$ cat config.mk
export PLATFORM = asap7
export DESIGN_NAME = uart_rx_ctrl
export DESIGN_NICKNAME = d
export VERILOG_FILES = /design/src/rtl/uart_rx_pkg.sv /design/src/rtl/uart_rx_ctrl.sv
export SDC_FILE = /design/constraint.sdc
export NUM_CORES = 1
export LEC_CHECK = 0
export BUFFER_PORTS_ARGS = -buffer_cell BUFx4_ASAP7_75t_R
export CAP_MARGIN = 15
export CORE_MARGIN = 1.5
export CORE_UTILIZATION = 35
export CORNER = BC
export DETAILED_ROUTE_END_ITERATION = 6
export HOLD_SLACK_MARGIN = 8.0
export PLACE_DENSITY_LB_ADDON = 0.15
export RECOVER_POWER = 25
export SYNTH_ARGS = -nofsm -noshare
export SYNTH_HDL_FRONTEND = slang
export SYNTH_SLANG_ARGS = --single-unit
$ cat constraint.sdc
# times in ps, capacitances in fF
create_clock -name clk -period 285 [get_ports clk]
set_input_delay 42.75 -clock clk [delete_from_list [all_inputs] [get_ports clk]]
set_output_delay 42.75 -clock clk [all_outputs]
set_load 1 [all_outputs]
$ cat src/rtl/uart_rx_pkg.sv
// uart_rx_pkg: shared types and timing constants for the UART RX path.
//   rx_state_t : receive sequencer states
//   OSR        : oversampling ratio (ticks per bit)
//   START_MID  : tick count at which the start bit is re-checked
//   BIT_END    : tick count at which data/parity/stop bits are sampled
package uart_rx_pkg;

  typedef enum logic [2:0] {
    IDLE,
    START,
    DATA,
    PARITY,
    STOP
  } rx_state_t;

  localparam int       OSR       = 16;
  localparam logic [3:0] START_MID = 4'd7;
  localparam logic [3:0] BIT_END   = 4'd15;

endpackage

$ cat src/rtl/uart_rx_ctrl.sv
// uart_rx_ctrl: UART receive sequencer. Validates the start bit at its
// middle, samples data/parity/stop bits one bit-period later each, and
// presents the character on a valid/ready interface with error flags.
//   clk, rst_n    : clock, async active-low reset
//   tick_16x      : one-clk strobe at 16x baud
//   rx_filtered   : filtered serial line (idle high)
//   falling_edge  : one-clk strobe on filtered high-to-low transition
//   rx_data       : received character, LSB first on the line
//   rx_valid/ready: output handshake
//   frame_err     : stop bit(s) sampled low (qualified by rx_valid)
//   parity_err    : parity mismatch (qualified by rx_valid)
//   overrun_err   : one-clk pulse when a completed frame is dropped
//   busy          : sequencer not idle
module uart_rx_ctrl
  import uart_rx_pkg::*;
#(
  parameter int DATA_BITS  = 8,
  parameter int PARITY_EN  = 0,
  parameter int PARITY_ODD = 0,
  parameter int STOP_BITS  = 1
) (
  input  logic                 clk,
  input  logic                 rst_n,
  input  logic                 tick_16x,
  input  logic                 rx_filtered,
  input  logic                 falling_edge,
  output logic [DATA_BITS-1:0] rx_data,
  output logic                 rx_valid,
  input  logic                 rx_ready,
  output logic                 frame_err,
  output logic                 parity_err,
  output logic                 overrun_err,
  output logic                 busy
);

  localparam logic [2:0] LAST_BIT  = 3'(DATA_BITS - 1);
  localparam logic [2:0] LAST_STOP = 3'(STOP_BITS - 1);

  rx_state_t state_q, state_d;
  logic [3:0] tick_q, tick_d;
  logic [2:0] bit_q, bit_d;
  logic [DATA_BITS-1:0] shreg_q;
  logic ferr_q, perr_q;

  // per-cycle datapath strobes from the FSM
  logic err_clr, shift_en, par_smp, stop_smp, done;

  always_ff @(posedge clk or negedge rst_n) begin
    if (!rst_n) begin
      state_q <= IDLE;
      tick_q  <= '0;
      bit_q   <= '0;
    end else begin
      state_q <= state_d;
      tick_q  <= tick_d;
      bit_q   <= bit_d;
    end
  end

  always_comb begin
    state_d  = state_q;
    tick_d   = tick_q;
    bit_d    = bit_q;
    err_clr  = 1'b0;
    shift_en = 1'b0;
    par_smp  = 1'b0;
    stop_smp = 1'b0;
    done     = 1'b0;
    case (state_q)
      IDLE: if (falling_edge) begin
        state_d = START;
        tick_d  = '0;
      end
      START: if (tick_16x) begin
        if (tick_q == START_MID) begin
          // line back high at mid-start is a glitch: silently abandon
          tick_d  = '0;
          bit_d   = '0;
          state_d = rx_filtered ? IDLE : DATA;
          err_clr = ~rx_filtered;
        end else begin
          tick_d = tick_q + 4'd1;
        end
      end
      DATA: if (tick_16x) begin
        tick_d = tick_q + 4'd1;
        if (tick_q == BIT_END) begin
          shift_en = 1'b1;
          bit_d    = bit_q + 3'd1;
          if (bit_q == LAST_BIT) begin
            bit_d   = '0;
            state_d = (PARITY_EN != 0) ? PARITY : STOP;
          end
        end
      end
      PARITY: if (tick_16x) begin
        tick_d = tick_q + 4'd1;
        if (tick_q == BIT_END) begin
          par_smp = 1'b1;
          bit_d   = '0;
          state_d = STOP;
        end
      end
      STOP: if (tick_16x) begin
        tick_d = tick_q + 4'd1;
        if (tick_q == BIT_END) begin
          stop_smp = 1'b1;
          // bit_cnt is reused to count stop bits
          if (bit_q == LAST_STOP) begin
            done    = 1'b1;
            state_d = IDLE;
          end else begin
            bit_d = bit_q + 3'd1;
          end
        end
      end
      default: state_d = IDLE;
    endcase
  end

  always_ff @(posedge clk or negedge rst_n) begin
    if (!rst_n) begin
      shreg_q     <= '0;
      ferr_q      <= 1'b0;
      perr_q      <= 1'b0;
      rx_data     <= '0;
      rx_valid    <= 1'b0;
      frame_err   <= 1'b0;
      parity_err  <= 1'b0;
      overrun_err <= 1'b0;
      busy        <= 1'b0;
    end else begin
      busy        <= (state_d != IDLE);
      overrun_err <= 1'b0;
      if (err_clr) begin
        ferr_q <= 1'b0;
        perr_q <= 1'b0;
      end
      if (shift_en) shreg_q <= {rx_filtered, shreg_q[DATA_BITS-1:1]};
      if (par_smp)  perr_q  <= (^{shreg_q, rx_filtered}) ^ (PARITY_ODD != 0);
      if (stop_smp && !rx_filtered) ferr_q <= 1'b1;
      if (done) begin
        if (!rx_valid || rx_ready) begin
          rx_data    <= shreg_q;
          // last stop sample is folded in directly; ferr_q only holds earlier ones
          frame_err  <= ferr_q | ~rx_filtered;
          parity_err <= (PARITY_EN != 0) ? perr_q : 1'b0;
          rx_valid   <= 1'b1;
        end else begin
          overrun_err <= 1'b1;
        end
      end else if (rx_valid && rx_ready) begin
        rx_valid <= 1'b0;
      end
    end
  end

endmodule

==> qor.yml, run 1 <==
outcome: "finished clean"
peakVddDrop_mv: 4.40
hold_violations: 0
vias: 1540
fmax_mhz: 4580
fin_crit_sh: 0.766
detailedPlacementHpwl_um: 296
synth_top_area_cell: "DFFASRHQNx1"
tns_ps: 0
fp.dieArea_um2: 129
via_per_inst: 5.54
ys_warn_count: 1
dpl.cell_count: 270
crit_path_start_kind: "register"
gp_congestion: 0.500
cts.clk_slew.worst_paths_ps: 21
path_buf_inv: 1
drive_above_1_share: 0.312
critPathMaxFanout: 18
finalMaxSlewViolations: 0
post_cts_resized: 0
crit_path_end: "frame_err"
num_antenna_cells: 0
post-route-min-period_ps: 218
timing.rr.end: "frame_err"
crit_chain: "NOR3x2, AND3x1, AND4x1, BUFx3, NAND3x1, OA21x2"
fin_ws_ps: 66.7
clkLatencyLatePin_ps: 36
crit_type: "register to register"
critical_path.endpoint_type: "register"
clockBufferDepth: 2
grt_pass1_wl_um: 654
cp_num_cells: 6
synth_top_area_share: 0.479
grt_max_degree: 32
synth_cells: 171
crit_family: "simple AND/OR/NAND/NOR gates"
rsz0062_at_grt: "no"
required_ps: 309
power.total_uw: 543
core.rowCount: 30
cpPeakStageDelay_ps: 62
dr.pass1.iters: 2
drc: 0
mostFrequentLayoutCells: "DFFASRHQNx1, TIEHIx1, INVx1"
wirelength_um: 387
slowest_stage: "DFFASRHQNx1"
cts_buffers: 5
root_buffer: "BUFx2"
reg2reg_slack_ps: 67
syn_area_um2: 24.5
p_sw_uw: 207
htree_levels: 2
seq_area_frac_synth: 0.479
die_x_um: 11.4
p_per_area_nw_per_um2: 18700
holdCritPathClass: "input port to async pin"
portBuffers: 17
grt_overflow: 0
p_leak_uw: 0.0154
cp.arrival_ps: 242
final_util: 0.432
clock_power_share: 0.203
coreArea_um2: 67.4
synthTopCellsByArea: "DFFASRHQNx1, NAND2x1, OA21x2"
p_seq_frac: 0.429
hold_buffers: 0
final-instance-count-excl-fill: 278
cp-startpoint: "tick_q[0]"
fin_skew_ps: 2.87
first_global_vias: 1401
cts_tree: "built"
die_h_um: 11.4
yosysUniqueCellTypes: 32
wl_per_cell_um: 1.39
fin_nets: 223
avgSynthCellArea_um2: 0.143
worst-slew-pin-transition_ps: 98.4
ys_ff_latch: 31
clkSinkCount: 31
internal_power_uw: 336
start_util: 0.364
cts_post_setup_buffers_inserted: 0
grt_usage: 0.0403
drtIter0Drc: 48
drtAntennaViolNets: 0
areaGrowthSynthToFinish_pct: 18.7
switching_share: 0.382
setup_viol: 0
combinationalPowerShare: 0.368
maxSlewHeadroom: 0.693
place_worst_setup_slack_ps: 69.5
drv_cap: 0
ios: 19
ff2ff_path_depth: 6
r2r-start: "tick_q[0]"
==> cells in the mapped netlist <==
library cell	n
DFFASRHQNx1	31
INVx1	21
NAND2x1	17
AND2x2	15
OA21x2	14
AND3x1	8
OR3x1	8
AOI21x1	7
AO21x1	6
BUFx2	5
NOR2x1	5
AO22x1	3
BUFx3	3
OR2x2	3
AND4x1	2
AO32x1	2
BUFx6f	2
INVx2	2
OAI21x1	2
OAI22x1	2
OR4x1	2
AND3x2	1
AO33x2	1
BUFx12f	1
NAND2x2	1
NAND3x1	1
NOR3x2	1
OA211x2	1
OR5x1	1
TIEHIx1	1
TIELOx1	1
XOR2x2	1
==> how the worst min path moves through the flow <==
stage	endpoint	slack [ps]	startpoint	cells after the start
after floorplan	bit_q[0]	26	rst_n	0
after global placement	shreg_q[0]	41	shreg_q[0]	1
after detailed placement	shreg_q[0]	41	shreg_q[0]	1
after CTS	rx_data[1]	14	rst_n	1
after global routing	rx_data[3]	21	rst_n	1
final	rx_data[2]	19	rst_n	1
==> routing by layer <==
layer  routed length, um  vias up  part of all wire  GRT usage
M2                   154      863              0.40     0.0879
M6                     0        0                 0          0
M1                     -      616                 -          -
M5                    12        0             0.031     0.0121
M7                     0        -                 0          0
M4                    32       13             0.083     0.0203
M3                   188       48              0.49     0.0771
==> state kept, by name, summed over array words and instances (netlist names), 3 cells and up <==
register and count:
rx_data 8, shreg_q 8, tick_q 4, bit_q 3, state_q 3
==> area by class of cell <==
cell class	count	area, um^2
fill	347	38.2
multi-input combinational	104	10.5
clock buffer	8	0.744
inverter	23	1.04
sequential	31	11.8
timing repair buffer	20	1.97
tap	60	1.75
tie	32	1.40
==> cells by family after synthesis <==
logic type	count (synthesis)	synth area share
compound gates	38	0.171
xor+xnor	1	0.00654
flops	31	0.479
buf+inv	34	0.0904
simple gates	65	0.250
other cells	2	0.00357
==> power by group through the flow <==
| stage | Clock, uW | Combinational [uW] | Sequential (uW) |
|---|---|---|---|
| 6_report | 110 | 200 | 233 |
| 5_1_grt | 118 | 209 | 236 |
| 4_1_cts | 113 | 201 | 233 |
| 3_5_place_dp | 0 | 200 | 238 |
| 3_3_place_gp | 0 | 201 | 238 |
| 2_1_floorplan | 0 | 189 | 228 |
==> per-stage QoR <==
stage               hold slack, ps  instance area [um^2]
floorplan                     25.8                  25.8
detailed placement            41.3                  28.4
finish                        19.0                  29.1
global placement              41.0                  28.4
global route                  20.8                  29.1
CTS                           13.6                  29.1
Power figures use the tool's default switching activity.
==> inputs of run 2 (changes only) <==
clock period = 180 ps   (was 285 ps; I/O delays follow)
==> run 2 against run 1 <==
Net effect:
- die area did not move
- largest power group is now combinational logic
- utilization up 4.0 points
- non-clock buffer count is 19 higher
- cell area is 9.2% higher
- critical endpoint is now shreg_q[2]
- critical path depth grew 1
- critical path type unchanged
- register-to-register slack worse by 66 ps
- clock power is 80% higher
- sequential share of layout area fell by 3.4 points
- highest routed layer unchanged
==> qor.yml, run 2 (synthesized netlist as in run 1, its figures left out) <==
outcome: "finished clean"
dr.pass1.iters: 2
fin_skew_ps: 3.93
largestRegisters: "rx_data: 8 flops, shreg_q: 8 flops, tick_q: 4 flops"
final_util: 0.472
reg2reg_slack_ps: 0.5
drtIter0Drc: 50
detailedPlacementHpwl_um: 311
grt_pass1_wl_um: 684
maxSlewHeadroom: 0.656
drc: 0
wirelength_um: 421
route.m3.wl_um: 206
cp-startpoint: "tick_q[0]"
drv_cap: 0
grt_max_degree: 32
mostFrequentLayoutCells: "DFFASRHQNx1, TIEHIx1, INVx1"
die_x_um: 11.4
fin_nets: 242
drive_above_1_share: 0.384
ios: 19
grt_usage: 0.0414
worst-slew-pin-transition_ps: 110
clockBufferDepth: 2
setup_viol: 0
required_ps: 203
clock_power_share: 0.204
path_buf_inv: 2
dr.max_layer_used: "M5"
fillerInstances: 371
fp.dieArea_um2: 129
areaGrowthSynthToFinish_pct: 29.7
ff2ff_path_depth: 7
die_h_um: 11.4
cts.clk_slew.worst_paths_ps: 22
coreArea_um2: 67.4
internal_power_uw: 610
finalMaxSlewViolations: 0
cpPeakStageDelay_ps: 53
via_per_inst: 5.53
min_from: "rx_ready"
critical_path.endpoint_type: "register"
p_leak_uw: 0.0185
root_buffer: "BUFx2"
crit_path_end: "shreg_q[2]"
vias: 1642
drtAntennaViolNets: 0
timing.rr.end: "shreg_q[2]"
clkSinkCount: 31
switching_share: 0.372
tns_ps: 0
cts_tree: "built"
post-route-min-period_ps: 179
crit_chain: "NOR3x2, AND3x4, BUFx6f, AND3x4, BUFx6f, AND2x4, AOI21x1"
fin_ws_ps: 0.505
num_antenna_cells: 0
peakVddDrop_mv: 4.97
cp_num_cells: 7
place_worst_setup_slack_ps: -3.29
start_util: 0.364
cp.arrival_ps: 203
critPathMaxFanout: 7
gp_congestion: 0.522
grt_overflow: 0
hold_violations: 0
combinationalPowerShare: 0.443
m4_length_um: 27
cts_buffers: 5
fmax_mhz: 5570
portBuffers: 17
crit_type: "register to register"
wl_per_cell_um: 1.42
p_sw_uw: 362
first_global_vias: 1479
r2r-start: "tick_q[0]"
slowest_stage: "DFFASRHQNx1"
holdCritPathClass: "input port to register"
wirelength_m2_um: 173
p_seq_frac: 0.354
htree_levels: 2
p_per_area_nw_per_um2: 30600
crit_family: "simple AND/OR/NAND/NOR gates"
fin_crit_sh: 0.997
core.rowCount: 30
clkLatencyLatePin_ps: 38
rsz0062_at_grt: "yes"
crit_path_start_kind: "register"
run 2: cell types whose count changed in the layout (fill, tap and decap cells not counted), sizes merged:
cell,change
BUF,+18
INV,+1
run 2: cell type report:
cell class	count	area, um^2	share of cell area
Timing Repair Buffer	39	3.88	0.122
Tie cell	32	1.40	0.0440
Inverter	23	1.04	0.0326
Clock buffer	7	0.773	0.0243
Multi-Input combinational cell	104	11.1	0.350
Tap cell	60	1.75	0.0550
Clock inverter	1	0.0729	0.00229
Sequential cell	31	11.8	0.370
run 2: metrics by stage:
step           total power [uW]  hold WS, ps  instances  cell area, um^2
6_report                    972         10.5        297             31.8
5_1_grt                    1010         9.33        297             31.8
4_1_cts                     959         8.10        292             31.1
3_5_place_dp                762         38.5        282             30.1
3_3_place_gp                765         39.2        282             30.1
2_1_floorplan               671         10.1        201             26.3
run 2: power groups by stage:
stage               registers (uW)  logic (uW)  clock network [uW]
floorplan                      364         307                   0
global placement               351         414                   0
detailed placement             351         411                   0
CTS                            344         414                 200
global route                   349         450                 208
finish                         344         430                 198
run 2: worst min-delay path by stage:
stage | end | slack [ps] | depth (start not counted)
6_report | overrun_err | 10 | 3
5_1_grt | overrun_err | 9 | 3
4_1_cts | shreg_q[7] | 8 | 2
3_5_place_dp | overrun_err | 39 | 1
3_3_place_gp | overrun_err | 39 | 1
2_1_floorplan | bit_q[0] | 10 | 0
run 2: worst register-to-register path: stages (launching register included):
cell,delay (ps)
DFFASRHQNx1,53
NOR3x2,19
AND3x4,24
BUFx6f,15
AND3x4,18
BUFx6f,15
AND2x4,14
AOI21x1,8
run 2: what timing repair did:
item / 4_1_cts / 5_1_grt
hold buffers: 1 / 2
gates cloned: 0 / 1
setup buffers: 1 / 2
hold endpoints to repair: 31 / 3
endpoints found under the setup margin: 18 / 13
gates resized for setup: 1 / 6
pin swaps: 1 / 4
run 2: per-layer routing:
| metal | vias to the layer above | track usage |
|---|---|---|
| M7 | - | 0 |
| M4 | 17 | 0.0165 |
| M2 | 920 | 0.0946 |
| M5 | 0 | 0.0131 |
| M3 | 51 | 0.0786 |
| M6 | 0 | 0 |
| M1 | 654 | - |
==> inputs of run 3 (changes only) <==
CORE_MARGIN = default   (was 1.5)
PLACE_DENSITY_LB_ADDON = default   (was 0.15)
==> run 3 against run 2 <==
Net effect:
- count of clock-buffer cells in the layout unchanged
- sequential power about the same
- largest power group unchanged
- first-iteration DRC count decreased by 20%
==> qor.yml, run 3 (synthesized netlist as in run 1, its figures left out) <==
outcome: "finished clean"
final-instance-count-excl-fill: 297
die_h_um: 10.4
tns_ps: 0
vias: 1631
gp_congestion: 0.510
coreArea_um2: 67.4
clockBufferDepth: 2
drtAntennaViolNets: 0
root_buffer: "BUFx2"
core.rowCount: 30
clkLatencyLatePin_ps: 37
grt_max_degree: 32
htree_levels: 2
via_per_inst: 5.49
place_worst_setup_slack_ps: 5.04
grt_pass1_wl_um: 674
drc: 0
dr.pass1.iters: 2
die_x_um: 10.4
peakVddDrop_mv: 5.33
crit_type: "register to register"
ff2ff_path_depth: 6
drtIter0Drc: 40
slowest_stage: "DFFASRHQNx1"
required_ps: 204
drv_cap: 0
clkSinkCount: 31
num_antenna_cells: 0
cts_tree: "built"
first_global_vias: 1532
ios: 19
maxSlewHeadroom: 0.673
cts.clk_slew.worst_paths_ps: 21
hold_violations: 0
crit_path_start_kind: "register"
start_util: 0.364
critical_path.endpoint_type: "register"
fin_ws_ps: 5.11
cts_buffers: 5
wirelength_um: 399
cp.arrival_ps: 199
largestRegisters: "rx_data: 8 flops, shreg_q: 8 flops, tick_q: 4 flops"
fin_crit_sh: 0.972
fin_skew_ps: 2.53
crit_chain: "NOR3x2, AND3x4, BUFx4f, OA21x2, AND4x1, OA21x2"
final_util: 0.470
fin_nets: 243
wl_per_cell_um: 1.34
portBuffers: 17
detailedPlacementHpwl_um: 296
critPathMaxFanout: 4
grt_usage: 0.0489
worst-slew-pin-transition_ps: 105
grt_overflow: 0
areaGrowthSynthToFinish_pct: 29.0
hold_depth: 3
finalMaxSlewViolations: 0
fmax_mhz: 5720
cp_common_cell: "OA21x2"
mostFrequentLayoutCells: "DFFASRHQNx1, TIEHIx1, INVx1"
cpPeakStageDelay_ps: 53
holdCritPathClass: "input port to register"
p_per_area_nw_per_um2: 30500
p_leak_uw: 0.0184
m4_length_um: 24
drive_above_1_share: 0.371
post-route-min-period_ps: 175
fp.dieArea_um2: 108
route.m3.wl_um: 199
dpl.cell_count: 287
wirelength_m2_um: 161
setup_viol: 0
## run 3: changes by cell type in the layout (fill, tap and decap cells not counted), sizes merged
| cell | before | now |
|---|---|---|
| BUF | 46 | 47 |
| INV | 24 | 23 |
## run 3: repair_timing
item | in CTS | in global routing
gates resized for setup | 0 | 3
hold buffers | 1 | 2
setup buffers | 0 | 0
setup endpoints to repair | 0 | 5
endpoints found under the hold margin | 31 | 2
## run 3: through the flow
stage | hold slack, ps | power, uW | cell area [um^2]
global route | 8.40 | 999 | 31.6
CTS | 8.89 | 966 | 31.3
finish | 10.5 | 965 | 31.6
detailed placement | 38.8 | 781 | 30.5
floorplan | 10.1 | 671 | 26.3
global placement | 39.1 | 780 | 30.5
## run 3: final cells by class
class | count | area (um^2)
tie | 32 | 1.40
sequential | 31 | 11.8
fill | 344 | 35.7
multi-input combinational | 104 | 11.0
inverter | 23 | 1.04
timing repair buffer | 40 | 3.94
clock buffer | 7 | 0.773
tap | 60 | 1.75
## run 3: final timing paths
check                           start  slack [ps]     endpoint
max in group asynchronous       rst_n         130    tick_q[1]
min reg2reg                shreg_q[0]          41   shreg_q[0]
min                          rx_ready          10  overrun_err
max reg2reg                 tick_q[2]           5     bit_q[0]
max                         tick_q[2]           5     bit_q[0]
min in group asynchronous       rst_n          25   rx_data[1]
## run 3: layer usage
metal | vias up | GRT usage | part of all wire
M3 | 65 | 0.0945 | 0.50
M4 | 18 | 0.0179 | 0.060
M7 | - | 0 | 0
M2 | 893 | 0.108 | 0.40
M5 | 0 | 0.0193 | 0.033
M1 | 655 | - | -
M6 | 0 | 0 | 0
## run 3: worst max-delay path: cells and delay by family, from the launching register on
kind / cells / cell delay [ps]
and+or+nand+nor: 3 / 61
AOI/OAI and AO/OA: 2 / 33
buffers and inverters: 1 / 14
DFF: 1 / 53
## run 3: where the power goes
group          leakage (uW)  internal (uW)  switching (uW)  total (uW)
logic                0.0143            226             210         436
clock network      0.000598           99.5            86.6         186
registers           0.00349            285            58.4         343
